$ cat src/rtl/vga_fb_pkg.sv
// Shared state type, default geometry and colour constants for the framebuffer scheduler.
package vga_fb_pkg;

   typedef enum logic [1:0] {
      IDLE    = 2'd0,
      PREFILL = 2'd1,
      RUN     = 2'd2
   } sched_state_t;

   localparam int H_ACTIVE_DFLT = 640;
   localparam int V_ACTIVE_DFLT = 480;
   localparam int PIX_TOTAL     = H_ACTIVE_DFLT * V_ACTIVE_DFLT;

   localparam logic [7:0] DEFAULT_COLOR = 8'h00;

   function automatic int pix_total(input int h_active, input int v_active);
      return h_active * v_active;
   endfunction

endpackage

$ cat src/rtl/vga_fb_scheduler_if.sv
// Display, writer and framebuffer-RAM signals of the scheduler; master is the scheduler side.
interface vga_fb_scheduler_if
   import vga_fb_pkg::*;
#(
   parameter int ADDR_W = $clog2(PIX_TOTAL),
   parameter int DATA_W = 8
);

   logic              need_pixel;
   logic [DATA_W-1:0] colors;
   logic              underflow;

   logic              wr_valid;
   logic              wr_ready;
   logic [ADDR_W-1:0] wr_addr;
   logic [DATA_W-1:0] wr_data;

   logic [ADDR_W-1:0] mem_addr;
   logic              mem_we;
   logic [DATA_W-1:0] mem_wdata;
   logic [DATA_W-1:0] mem_rdata;

   modport master (
      input  need_pixel, wr_valid, wr_addr, wr_data, mem_rdata,
      output colors, underflow, wr_ready, mem_addr, mem_we, mem_wdata
   );

   modport slave (
      output need_pixel, wr_valid, wr_addr, wr_data, mem_rdata,
      input  colors, underflow, wr_ready, mem_addr, mem_we, mem_wdata
   );

endinterface

$ cat src/rtl/vga_pixel_fifo.sv
// Show-ahead pixel FIFO: head is valid combinationally whenever count > 0.
// Flush beats push/pop; the caller guarantees no push when full and no pop when empty.
module vga_pixel_fifo
   import vga_fb_pkg::*;
#(
   parameter int DEPTH  = 4,
   parameter int DATA_W = 8
) (
   input  logic                     clk,
   input  logic                     rst,
   input  logic                     push,
   input  logic                     pop,
   input  logic                     flush,
   input  logic [DATA_W-1:0]        din,
   output logic [DATA_W-1:0]        head,
   output logic [$clog2(DEPTH):0]   count
);

   localparam int AW = $clog2(DEPTH);
   localparam int CW = AW + 1;

   logic [DATA_W-1:0] mem [DEPTH];
   logic [AW-1:0]     wp;
   logic [AW-1:0]     rp;

   always_ff @(posedge clk or posedge rst) begin
      if (rst) begin
         wp    <= '0;
         rp    <= '0;
         count <= '0;
      end else if (flush) begin
         wp    <= '0;
         rp    <= '0;
         count <= '0;
      end else begin
         if (push) wp <= wp + AW'(1);
         if (pop)  rp <= rp + AW'(1);
         case ({push, pop})
            2'b10:   count <= count + CW'(1);
            2'b01:   count <= count - CW'(1);
            default: count <= count;
         endcase
      end
   end

   // Storage needs no reset: head is only consumed while count > 0.
   always_ff @(posedge clk) begin
      if (push && !flush) mem[wp] <= din;
   end

   assign head = mem[rp];

endmodule

$ cat src/rtl/vga_fb_scheduler.sv
// Framebuffer scan-out scheduler: prefetches pixels into a show-ahead FIFO and shares one RAM port.
// Display reads have strict priority; the writer is granted every cycle without a display read.
module vga_fb_scheduler
   import vga_fb_pkg::*;
#(
   parameter int H_ACTIVE   = H_ACTIVE_DFLT,
   parameter int V_ACTIVE   = V_ACTIVE_DFLT,
   parameter int ADDR_W     = $clog2(PIX_TOTAL),
   parameter int DATA_W     = 8,
   parameter int FIFO_DEPTH = 4,
   parameter int RD_LATENCY = 1
) (
   input  logic                clk25MHz,
   input  logic                rst,
   input  logic                en,
   input  logic                frame_start,
   vga_fb_scheduler_if.master  bus
);

   localparam int              FRAME_PIX = pix_total(H_ACTIVE, V_ACTIVE);
   localparam int              CW        = $clog2(FIFO_DEPTH) + 1;
   // One extra bit so a frame that exactly fills the address space still compares correctly.
   localparam logic [ADDR_W:0] FRAME_END = (ADDR_W+1)'(FRAME_PIX);

   sched_state_t          state_q;
   sched_state_t          state_d;
   logic [ADDR_W-1:0]     rd_ptr;
   logic [ADDR_W-1:0]     addr_q;
   logic [DATA_W-1:0]     wdata_q;
   logic [RD_LATENCY-1:0] vpipe;
   logic                  underflow_q;

   logic [CW-1:0]         count;
   logic [CW-1:0]         inflight;
   logic [CW:0]           occupancy;
   logic [DATA_W-1:0]     fifo_head;

   logic                  in_run;
   logic                  fetching;
   logic                  pop;
   logic                  disp_issue;
   logic                  xfer;
   logic                  wr_in_range;
   logic                  fifo_push;
   logic                  fifo_pop;
   logic                  fifo_flush;

   assign in_run   = (state_q == RUN);
   assign fetching = (state_q == PREFILL) || in_run;
   assign pop      = en & in_run & bus.need_pixel & (count != '0);

   always_comb begin
      inflight = '0;
      for (int i = 0; i < RD_LATENCY; i++) begin
         inflight = inflight + CW'(vpipe[i]);
      end
   end

   // Reserve a FIFO slot for every read still in the RAM pipeline so a push can never overflow.
   assign occupancy  = {1'b0, count} + {1'b0, inflight} - (CW+1)'(pop);
   assign disp_issue = en & fetching
                     & ({1'b0, rd_ptr} < FRAME_END)
                     & (occupancy < (CW+1)'(FIFO_DEPTH));

   assign bus.wr_ready = en & ~rst & ~disp_issue;
   assign xfer         = bus.wr_valid & bus.wr_ready;
   assign wr_in_range  = ({1'b0, bus.wr_addr} < FRAME_END);

   always_comb begin
      bus.mem_addr  = addr_q;
      bus.mem_wdata = wdata_q;
      bus.mem_we    = 1'b0;
      if (disp_issue) begin
         bus.mem_addr = rd_ptr;
      end else if (xfer) begin
         bus.mem_addr  = bus.wr_addr;
         bus.mem_wdata = bus.wr_data;
         bus.mem_we    = wr_in_range;
      end
   end

   assign bus.colors    = (in_run && count != '0) ? fifo_head : DATA_W'(DEFAULT_COLOR);
   assign bus.underflow = underflow_q;

   always_comb begin
      state_d = state_q;
      unique case (state_q)
         IDLE:    state_d = IDLE;
         PREFILL: if (count == CW'(FIFO_DEPTH)) state_d = RUN;
         RUN:     state_d = RUN;
         default: state_d = IDLE;
      endcase
      if (frame_start) state_d = PREFILL;
   end

   always_ff @(posedge clk25MHz or posedge rst) begin
      if (rst) begin
         state_q     <= IDLE;
         rd_ptr      <= '0;
         vpipe       <= '0;
         underflow_q <= 1'b0;
         addr_q      <= '0;
         wdata_q     <= '0;
      end else if (en) begin
         state_q <= state_d;
         addr_q  <= bus.mem_addr;
         wdata_q <= bus.mem_wdata;
         if (frame_start) begin
            // Clearing the valid pipe discards returns of reads issued for the old frame.
            rd_ptr      <= '0;
            vpipe       <= '0;
            underflow_q <= 1'b0;
         end else begin
            if (disp_issue) rd_ptr <= rd_ptr + ADDR_W'(1);
            vpipe <= (vpipe << 1) | RD_LATENCY'(disp_issue);
            if (in_run && bus.need_pixel && count == '0) underflow_q <= 1'b1;
         end
      end
   end

   assign fifo_push  = en & ~frame_start & vpipe[RD_LATENCY-1];
   assign fifo_pop   = pop & ~frame_start;
   assign fifo_flush = en & frame_start;

   vga_pixel_fifo #(
      .DEPTH  (FIFO_DEPTH),
      .DATA_W (DATA_W)
   ) u_fifo (
      .clk   (clk25MHz),
      .rst   (rst),
      .push  (fifo_push),
      .pop   (fifo_pop),
      .flush (fifo_flush),
      .din   (bus.mem_rdata),
      .head  (fifo_head),
      .count (count)
   );

endmodule

$ cat src/flat_wrapper.sv
// flat-port wrapper written by rule: the top's interface ports become plain ports
module vga_fb_scheduler_flat import vga_fb_pkg::*;
#(
   parameter int H_ACTIVE   = H_ACTIVE_DFLT,
   parameter int V_ACTIVE   = V_ACTIVE_DFLT,
   parameter int ADDR_W     = $clog2(PIX_TOTAL),
   parameter int DATA_W     = 8,
   parameter int FIFO_DEPTH = 4,
   parameter int RD_LATENCY = 1
)
  (clk25MHz, rst, en, frame_start, bus_need_pixel, bus_wr_valid, bus_wr_addr, bus_wr_data, bus_mem_rdata, bus_colors, bus_underflow, bus_wr_ready, bus_mem_addr, bus_mem_we, bus_mem_wdata);
  vga_fb_scheduler_if #(.ADDR_W(ADDR_W), .DATA_W(DATA_W)) bus_i ();
  input  logic clk25MHz;
  input  logic rst;
  input  logic en;
  input  logic frame_start;
  input wire logic [$bits(bus_i.need_pixel)-1:0] bus_need_pixel;
  input wire logic [$bits(bus_i.wr_valid)-1:0] bus_wr_valid;
  input wire logic [$bits(bus_i.wr_addr)-1:0] bus_wr_addr;
  input wire logic [$bits(bus_i.wr_data)-1:0] bus_wr_data;
  input wire logic [$bits(bus_i.mem_rdata)-1:0] bus_mem_rdata;
  output wire logic [$bits(bus_i.colors)-1:0] bus_colors;
  output wire logic [$bits(bus_i.underflow)-1:0] bus_underflow;
  output wire logic [$bits(bus_i.wr_ready)-1:0] bus_wr_ready;
  output wire logic [$bits(bus_i.mem_addr)-1:0] bus_mem_addr;
  output wire logic [$bits(bus_i.mem_we)-1:0] bus_mem_we;
  output wire logic [$bits(bus_i.mem_wdata)-1:0] bus_mem_wdata;
  assign bus_i.need_pixel = bus_need_pixel;
  assign bus_i.wr_valid = bus_wr_valid;
  assign bus_i.wr_addr = bus_wr_addr;
  assign bus_i.wr_data = bus_wr_data;
  assign bus_i.mem_rdata = bus_mem_rdata;
  assign bus_colors = bus_i.colors;
  assign bus_underflow = bus_i.underflow;
  assign bus_wr_ready = bus_i.wr_ready;
  assign bus_mem_addr = bus_i.mem_addr;
  assign bus_mem_we = bus_i.mem_we;
  assign bus_mem_wdata = bus_i.mem_wdata;
  vga_fb_scheduler #(.H_ACTIVE(H_ACTIVE), .V_ACTIVE(V_ACTIVE), .ADDR_W(ADDR_W), .DATA_W(DATA_W), .FIFO_DEPTH(FIFO_DEPTH), .RD_LATENCY(RD_LATENCY)) u_core (.clk25MHz(clk25MHz), .rst(rst), .en(en), .frame_start(frame_start), .bus(bus_i));
endmodule
$ cat config.mk
export PLATFORM = asap7
export DESIGN_NAME = vga_fb_scheduler_flat
export DESIGN_NICKNAME = d
export VERILOG_FILES = /design/src/rtl/vga_fb_pkg.sv /design/src/rtl/vga_fb_scheduler_if.sv /design/src/rtl/vga_pixel_fifo.sv /design/src/rtl/vga_fb_scheduler.sv /design/src/flat_wrapper.sv
export SDC_FILE = /design/constraint.sdc
export NUM_CORES = 1
export LEC_CHECK = 0
export BUFFER_PORTS_ARGS = -buffer_cell BUFx2_ASAP7_75t_R
export CAP_MARGIN = 20
export CELL_PAD_IN_SITES_DETAIL_PLACEMENT = 2
export CELL_PAD_IN_SITES_GLOBAL_PLACEMENT = 2
export CORE_ASPECT_RATIO = 0.75
export CORE_MARGIN = 0.75
export CORE_UTILIZATION = 35
export CORNER = TC
export CTS_CLUSTER_DIAMETER = 20
export DETAILED_ROUTE_END_ITERATION = 6
export GPL_ROUTABILITY_DRIVEN = 0
export GPL_TIMING_DRIVEN = 0
export PLACE_DENSITY = 0.83
export SYNTH_ARGS = -nofsm -noshare
export SYNTH_HDL_FRONTEND = slang
export SYNTH_SLANG_ARGS = --single-unit
$ cat constraint.sdc
# times in ps, capacitances in fF
create_clock -name clk25MHz -period 390 [get_ports clk25MHz]
set_clock_uncertainty 5 [all_clocks]
set_input_delay 19.5 -clock clk25MHz [delete_from_list [all_inputs] [get_ports clk25MHz]]
set_output_delay 19.5 -clock clk25MHz [all_outputs]
set_load 10 [all_outputs]
==> results.yml, run 1 <==
place:
  numPortBuffers: 78
  place_hpwl_mm: 1.40
global_routing:
  grt_usage_pct: 10.0
  grt_pass1_vias: 6082
  grt_pass1_wl_mm: 3.24
  gr-total-overflow: 0
  grt_max_degree: 58
power:
  cellPowerDensity_nw_per_um2: 13900
  vdd_drop_max_mv: 2.99
  p_leak_nw: 81.7
final_layout:
  syn_to_final_growth_pct: 31.8
  antenna_cells: 0
  seq_area_um2: 30.9
  multi_input_area_um2: 37.4
  final_core_util_pct: 46.9
  fin_nets: 819
  fill_cells: 1321
  layout-drive-gt1-share_pct: 44.8
die:
  die_w_um: 18.3
  core_um2: 209
  die_height_um: 14.1
  initial_core_util_pct: 35.6
  fp-row-count: 46
  die_area_um2: 258
  ios: 79
critical_path:
  critPathKind: "register to output pin"
  worstPathMaxFanout: 7
  r2r_slack_ps: 28
  timing.rr.end: "u_core.wdata_q[1]"
  rr_worst_depth: 10
  start_kind: "register"
  end_kind: "output pin"
  worstPathRequired_ps: 366
  r2r_start: "u_core.vpipe"
  setup.worst_path.start: "u_core.vpipe"
  cp.arrival_ps: 377
timing:
  max_freq_mhz: 2490
  rsz0062_at_grt: "yes"
  finalSetupViolCount: 26
  fin_crit_sh_pct: 103
  tightest_slew_ps: 129
  layout_setup_ws_ps: -11.3
  min_period_ps: 401
  relSlewSlack_pct: 59.7
  final-hold-violation-count: 0
  drv_slew: 0
  setup_tns_ps: -146
route:
  totalWireLength_mm: 2.16
  drt-initial-drc-count: 171
  dr.pass1.iters: 4
  ant_nets: 0
  vias_per_cell: 7.20
  drc: 0
  wl_per_cell_um: 2.47
  vias: 6297
synthesis:
  async_flop_share_pct: 64.0
  synth-warning-count: 1
  ys_seq_elements: 89
  syn_area_um2: 74.2
  synth-main-ff-cell: "DFFASRHQNx1"
  synthCells: 539
  synth_cell_type_count: 43
  seq_area_frac_synth_pct: 41.7
  synth.avg_cell_area_um2: 0.138
clock_network:
  cts_num_sinks: 89
  root_buffer: "BUFx4"
  insertion_delay_ps: 68
  path_clk_slew_ps: 30
  max-clock-path-buffers: 2
  htreeDepth: 3
  cts_made_buffers: 9
  cts_tree: "built"
outcome:
  status: "finished, violations left"
  violations: "negative setup slack"
min_path:
  hold_class: "input pin to register"
  hp-start: "bus_wr_addr[11]"
  worstHoldEndpoint: "u_core.addr_q[11]"
  hold_depth: 5
job:
  drv_cap: 0
## sequential cells by signal, indices dropped and copies added, names as in the netlist
name,cells
u_core.state_q,2
u_core.wdata_q,8
u_core.bus.underflow,1
u_core.u_fifo.rp,2
u_core.u_fifo.count,3
u_core.vpipe,1
u_core.addr_q,19
u_core.u_fifo.wp,2
u_core.rd_ptr,19
u_core.u_fifo.mem,32
## placed cells by master (no fill, tap or decap), drive strengths merged
cell,count
CKINVDC,3
OA21,45
OAI21,4
AOI22,1
OA31,1
AOI211,1
AO32,5
AOI21,49
INV,50
OAI22,1
AOI221,1
NOR2,8
OA211,37
AO21,36
NAND3,5
AO221,3
OR2,5
XOR2,1
DFFASRHQN,57
AND3,18
DFFHQN,32
OR4,14
NOR3,1
BUF,227
OR5,3
XNOR2,4
AND4,2
AO222,1
OR3,15
AND2,12
NAND2,73
AO22,6
TIEHI,57
AND5,5
## through the flow
step	setup slack, ps	hold slack [ps]	instance area [um2]	total power [mW]	cells
4_1_cts	-11.4	0.386	95.8	1.36	857
6_report	-11.3	4.16	97.8	1.36	875
5_1_grt	-21.6	0.317	97.8	1.40	875
3_3_place_gp	-31.4	40.8	85.0	1.05	765
3_5_place_dp	-35.1	40.9	85.0	1.07	765
2_1_floorplan	42.9	22.4	76.7	0.960	595
## cells by family after synthesis
family | after synthesis | synth area share, %
buf+inv | 94 | 8.41
compound gates | 191 | 28.5
flops | 89 | 41.7
simple gates | 159 | 20.2
xor+xnor | 5 | 1.10
other cells | 1 | 0.0590
## worst max path at each step
| stage | end | slack [ps] | cells after the start |
|---|---|---|---|
| final | bus_mem_wdata[2] | -11 | 7 |
| after global routing | bus_mem_wdata[2] | -22 | 7 |
| after CTS | bus_mem_wdata[4] | -11 | 8 |
| after detailed placement | bus_mem_addr[5] | -35 | 9 |
| after global placement | bus_mem_addr[11] | -31 | 9 |
| after floorplan | bus_mem_addr[10] | 43 | 7 |
## Yosys cell counts, types with 2 or more instances
library cell  instances  share of area (%)
AND2x2               10                1.2
OAI21x1               4               0.63
AO21x2                2               0.28
BUFx2                25                2.5
INVx1                47                2.8
AND3x1               18                2.1
XNOR2x2               3               0.65
NAND2x1              73                8.6
BUFx4f                3               0.47
AO221x2               2               0.43
NOR2x1                8               0.94
OA211x2              37                5.8
NAND3x1               3               0.65
OR3x1                15                1.8
DFFHQNx1             32                 13
BUFx3                13                1.5
OR4x1                11                1.5
AO21x1               34                4.0
AO22x1                6                1.1
OA21x2               45                6.2
AND5x1                5               0.79
OR2x2                 5               0.59
BUFx6f                6                1.2
OR4x2                 3               0.47
AOI21x1              49                7.7
OR5x1                 3               0.47
AO32x1                5               0.79
DFFASRHQNx1          57                 29
## final cells by class
class                      instances  share of cell area, %
buffer                            43                   4.07
timing repair buffer             174                   15.9
inverter                          47                   2.13
tie                               57                   2.55
clock inverter                     6                   1.28
sequential                        89                   31.6
clock buffer                      10                   1.39
tap                               92                   2.74
multi-input combinational        357                   38.3
## routing by layer
metal / track usage [%] / up-vias / wire [um]
M1: - / 2299 / -
M2: 23.3 / 3574 / 883
M3: 20.7 / 356 / 1060
M4: 2.62 / 66 / 163
M5: 1.97 / 2 / 57
M6: 0 / 0 / 0
M7: 0 / - / 0
## where the power goes
| group | internal [mW] | switching [mW] |
|---|---|---|
| registers | 0.375 | 0.0574 |
| logic | 0.346 | 0.391 |
| clock network | 0.0781 | 0.109 |
## worst max-delay path, cell delays in order, from the launching register on
cell,delay (ps)
DFFASRHQNx1,75
OR3x1,35
AO32x2,51
NAND3x2,37
BUFx6f,32
AOI21x1,16
AO21x1,29
BUFx6f,24
## what timing repair did
| action | 4_1_cts | 5_1_grt |
|---|---|---|
| cloned | 2 | 2 |
| setup buffers | 19 | 14 |
| endpoints found under the hold margin | 113 | 13 |
| endpoints found under the setup margin | 29 | 29 |
| pin swaps | 16 | 14 |
| hold buffers | 57 | 4 |
(Power assumes the default switching activity.)
==> run 2, diff against run 1 <==
Settings changed: CELL_PAD_IN_SITES_DETAIL_PLACEMENT 2 to 0, CELL_PAD_IN_SITES_GLOBAL_PLACEMENT 2 to 1, CTS_CLUSTER_SIZE set to 24, PLACE_DENSITY 0.83 to 0.72.
==> results.yml, run 2 (same netlist as run 1, synthesis figures left out) <==
route:
  wl_m4_um: 149
  wl_per_cell_um: 1.99
  drt-initial-drc-count: 141
  m3_length_um: 785
  ant_nets: 0
  dr.pass1.iters: 4
  vias: 6060
  drc: 0
  totalWireLength_mm: 1.74
  drt-m2-wl_um: 763
  vias_per_cell: 6.91
clock_network:
  cts_made_buffers: 9
  path_clk_slew_ps: 27
  htreeDepth: 3
  cts_num_sinks: 89
  root_buffer: "BUFx4"
  max-clock-path-buffers: 2
  cts_tree: "built"
  insertion_delay_ps: 68
die:
  die_w_um: 18.3
  fp-row-count: 46
  ios: 79
  core_um2: 209
  die_height_um: 14.1
  die_area_um2: 258
  initial_core_util_pct: 35.6
timing:
  tightest_slew_ps: 101
  finalSetupViolCount: 27
  drv_slew: 0
  fin_crit_sh_pct: 102
  max_freq_mhz: 2520
  layout_setup_ws_ps: -6.22
  relSlewSlack_pct: 68.4
  final-hold-violation-count: 0
  rsz0062_at_grt: "yes"
  min_period_ps: 396
final_layout:
  layout-drive-gt1-share_pct: 45.0
  syn_to_final_growth_pct: 31.9
  reg_top3: "u_core.u_fifo.mem: 32 flops, u_core.addr_q: 19 flops, u_core.rd_ptr: 19 flops"
  final_cell_mix: "BUFx2, NAND2x1, DFFASRHQNx1, TIEHIx1, AOI21x1"
  final_common_cell: "BUFx2"
  antenna_cells: 0
  final_area_um2: 97.9
  regMostFlops: "u_core.u_fifo.mem"
  fill_cells: 1062
  final_core_util_pct: 46.9
  fin_nets: 821
  largest_register_ffs: 32
place:
  place_area_um2: 85.0
  place_hpwl_mm: 1.21
  numPortBuffers: 78
  place_ws_ps: -34.1
critical_path:
  start_kind: "register"
  critPathKind: "register to output pin"
  worstPathRequired_ps: 366
  cp.arrival_ps: 372
  end_kind: "output pin"
  worstPathMaxFanout: 5
power:
  p_leak_nw: 83.0
  fin_total_pwr_mw: 1.38
  cellPowerDensity_nw_per_um2: 14100
  vdd_drop_max_mv: 3.01
global_routing:
  grt_usage_pct: 8.40
  grt_max_degree: 58
  grt_pass1_vias: 5674
  gr-total-overflow: 0
  grt_pass1_wl_mm: 2.76
job:
  drv_cap: 0
outcome:
  violations: "negative setup slack"
  status: "finished, violations left"
min_path:
  hold_class: "input pin to register"
[run 2: changes by cell type in the layout (fill, tap and decap cells not counted), moves of 2 or more]
cell / delta
BUFx12f: +2
INVx5: +2
BUFx6f: +6
BUFx2: -4
BUFx3: -2
[run 2: timing repair]
item,4_1_cts,5_1_grt
hold buffers,50,7
hold endpoints to repair,105,8
endpoints found under the setup margin,29,29
gates cloned,4,1
pin swaps,27,4
setup buffers,31,5
[run 2: stage by stage]
| step | setup TNS [ps] | std cells | hold WS [ps] |
|---|---|---|---|
| 2_1_floorplan | 0 | 595 | 22.4 |
| 3_3_place_gp | -422 | 765 | 40.8 |
| 3_5_place_dp | -419 | 765 | 40.9 |
| 4_1_cts | -89.9 | 864 | 0.0379 |
| 5_1_grt | -399 | 877 | 0.0588 |
| 6_report | -85.2 | 877 | 3.87 |
[run 2: worst paths after layout]
check / slack (ps) / cells past startpoint / from / endpoint
worst max-delay path: -6 / 9 / u_core.state_q[1] / bus_mem_addr[12]
worst min-delay path: 4 / 5 / bus_wr_addr[5] / u_core.addr_q[5]
worst max register to register: 59 / 9 / u_core.vpipe / u_core.u_fifo.mem[3][7]
worst min register to register: 60 / 2 / u_core.u_fifo.mem[1][2] / u_core.u_fifo.mem[1][2]
max in group asynchronous: 324 / 5 / rst / u_core.addr_q[4]
min in group asynchronous: 12 / 5 / rst / u_core.addr_q[16]
[run 2: final cells by class]
cell class	count	area (um2)	area share (%)
Multi-Input combinational cell	357	37.2	38.0
Sequential cell	89	30.9	31.6
Timing Repair Buffer	174	15.8	16.2
Buffer	45	4.62	4.72
Tap cell	92	2.68	2.74
Tie cell	57	2.49	2.55
Inverter	47	2.08	2.13
Clock inverter	7	1.06	1.09
Clock buffer	9	0.919	0.938
[run 2: critical path, stage by stage (launching register included)]
cell and delay (ps):
DFFASRHQNx1 63, BUFx6f 23, XOR2x2 32, OA211x2 38, NAND3x2 18, BUFx6f 23, BUFx6f 18, OA211x2 38
AOI21x1 19, BUFx6f 27
[run 2: routing by layer]
metal | track usage (%) | share of wire, %
M7 | 0 | 0
M6 | 0 | 0
M5 | 1.89 | 2.4
M4 | 2.87 | 8.6
M3 | 15.4 | 45
M2 | 21.0 | 44
[run 2: power breakdown]
part           switching, mW  total [mW]  internal, mW
Sequential            0.0561       0.438         0.382
Combinational          0.402       0.781         0.379
Clock                  0.104       0.156        0.0521
Total                  0.562        1.38         0.813
==> run 3, diff against run 2 <==
Clock period 390 ps to 330 ps, I/O delays scaled along.
==> results.yml, run 3 (same netlist as run 1, synthesis figures left out) <==
timing:
  layout_setup_ws_ps: -61.4
  rsz0062_at_grt: "yes"
  drv_slew: 0
  max_freq_mhz: 2560
  relSlewSlack_pct: 53.9
  finalSetupViolCount: 29
  fin_crit_sh_pct: 119
  min_period_ps: 391
  hold_slack_ps: 3.43
  tightest_slew_ps: 147
  final-hold-violation-count: 0
final_layout:
  final_common_cell: "BUFx2"
  largest_register_ffs: 32
  reg_top3: "u_core.u_fifo.mem: 32 flops, u_core.addr_q: 19 flops, u_core.rd_ptr: 19 flops"
  fin_nets: 819
  multi_input_area_um2: 37.5
  seq_area_um2: 30.9
  final_core_util_pct: 47.0
  syn_to_final_growth_pct: 32.2
  regMostFlops: "u_core.u_fifo.mem"
  fill_cells: 1061
  final_cell_mix: "BUFx2, NAND2x1, DFFASRHQNx1, TIEHIx1, AOI21x1"
  antenna_cells: 0
  layout-drive-gt1-share_pct: 45.2
critical_path:
  path_cells: "BUFx2 -> OR3x1 -> AO21x2 -> NAND3x2 -> BUFx6f -> OA211x2 -> AOI21x1 -> BUFx6f"
  worstPathRequired_ps: 309
  slowest_delay_ps: 59
  end_kind: "output pin"
  cp_top_family: "buffers and inverters"
  crit_buf_inv: 3
  cp_slowest_cell: "DFFASRHQNx1"
  cp.arrival_ps: 370
  cp_common_cell: "BUFx6f"
  critPathKind: "register to output pin"
  worstPathMaxFanout: 6
  start_kind: "register"
power:
  fin_total_pwr_mw: 1.59
  vdd_drop_max_mv: 3.84
  cellPowerDensity_nw_per_um2: 16200
  pwr-share-clk_pct: 13.2
  switching_share_pct: 40.0
  pwr-share-seq_pct: 32.1
  p_sw_uw: 634
  p_leak_nw: 83.3
  p_int_uw: 952
  combPwrFrac_pct: 54.7
global_routing:
  grt_pass1_vias: 5672
  use_m3_pct: 16.4
  grt_usage_pct: 8.62
  grt_max_degree: 58
  grt.m4_usage_pct: 2.26
  grt_pass1_wl_mm: 2.83
  grt_use_m2_pct: 21.5
  gr-total-overflow: 0
  busiest_layer: "M2"
die:
  ios: 79
  core_um2: 209
  initial_core_util_pct: 35.6
  die_w_um: 18.3
  die_height_um: 14.1
  fp-row-count: 46
  die_area_um2: 258
place:
  place_ws_ps: -43.6
  numPortBuffers: 78
  place_hpwl_mm: 1.22
route:
  wl_per_cell_um: 2.03
  ant_nets: 0
  vias_per_cell: 6.94
  vias: 6075
  drt-initial-drc-count: 141
  dr.pass1.iters: 3
  drc: 0
  totalWireLength_mm: 1.77
clock_network:
  max-clock-path-buffers: 2
  htreeDepth: 3
  root_buffer: "BUFx4"
  cts_num_sinks: 89
  path_clk_slew_ps: 29
  cts_tree: "built"
  insertion_delay_ps: 66
  cts_made_buffers: 9
min_path:
  hold_class: "input pin to register"
job:
  drv_cap: 0
outcome:
  violations: "negative setup slack"
  status: "finished, violations left"
## run 3: cell count changes in the layout (fill, tap and decap cells not counted), sizes merged
cell	previous run	this run
AND2	13	11
BUF	228	229
CKINVDC	2	1
INV	52	51
NAND3	4	5
## run 3: what timing repair did
| item | in CTS | in global routing |
|---|---|---|
| setup buffers | 28 | 3 |
| cloned | 3 | 0 |
| pin swaps | 25 | 9 |
| endpoints found under the hold margin | 115 | 6 |
| hold buffers | 64 | 2 |
| endpoints found under the setup margin | 37 | 47 |
## run 3: power groups by stage
stage | sequential (mW) | clock (mW) | combinational [mW]
6_report | 0.509 | 0.210 | 0.868
5_1_grt | 0.514 | 0.225 | 0.898
4_1_cts | 0.518 | 0.216 | 0.900
3_5_place_dp | 0.530 | 0 | 0.722
3_3_place_gp | 0.529 | 0 | 0.716
2_1_floorplan | 0.522 | 0 | 0.612
## run 3: final timing paths
kind / from / endpoint / slack, ps / cells after the start
hold reg to reg: u_core.u_fifo.mem[3][3] / u_core.u_fifo.mem[3][3] / 60 / 2
hold / removal: bus_wr_addr[3] / u_core.addr_q[3] / 3 / 5
setup reg to reg: u_core.state_q[1] / u_core.addr_q[8] / 5 / 8
max in group asynchronous: rst / u_core.addr_q[12] / 253 / 5
min in group asynchronous: rst / u_core.bus.underflow / 6 / 5
setup / recovery: u_core.rd_ptr[12] / bus_mem_addr[1] / -61 / 8
## run 3: layout make-up
cell class	count	share of cell area, %
buffer	41	4.10
clock buffer	11	1.50
clock inverter	5	0.624
inverter	47	2.14
multi-input combinational	356	38.2
sequential	89	31.5
tap	92	2.73
tie	57	2.54
timing repair buffer	177	16.6
## run 3: through the flow
stage | instance area, um2 | setup TNS [ps] | instances
CTS | 97.5 | -1836 | 874
floorplan | 76.7 | 0 | 595
global placement | 85.0 | -815 | 765
global route | 98.1 | -2014 | 875
finish | 98.1 | -1638 | 875
detailed placement | 85.0 | -906 | 765
## run 3: metal layers
metal,routed length (um),up-vias,share of wire [%]
M1,-,2297,-
M2,778,3370,44
M3,813,343,46
M4,134,65,7.6
M5,47,0,2.7
M6,0,0,0
M7,0,-,0
## run 3: worst min-delay path, stage by stage
cell     delay (ps)
BUFx2            15
NAND2x1          10
OA211x2          26
BUFx3            17
AOI21x1           7
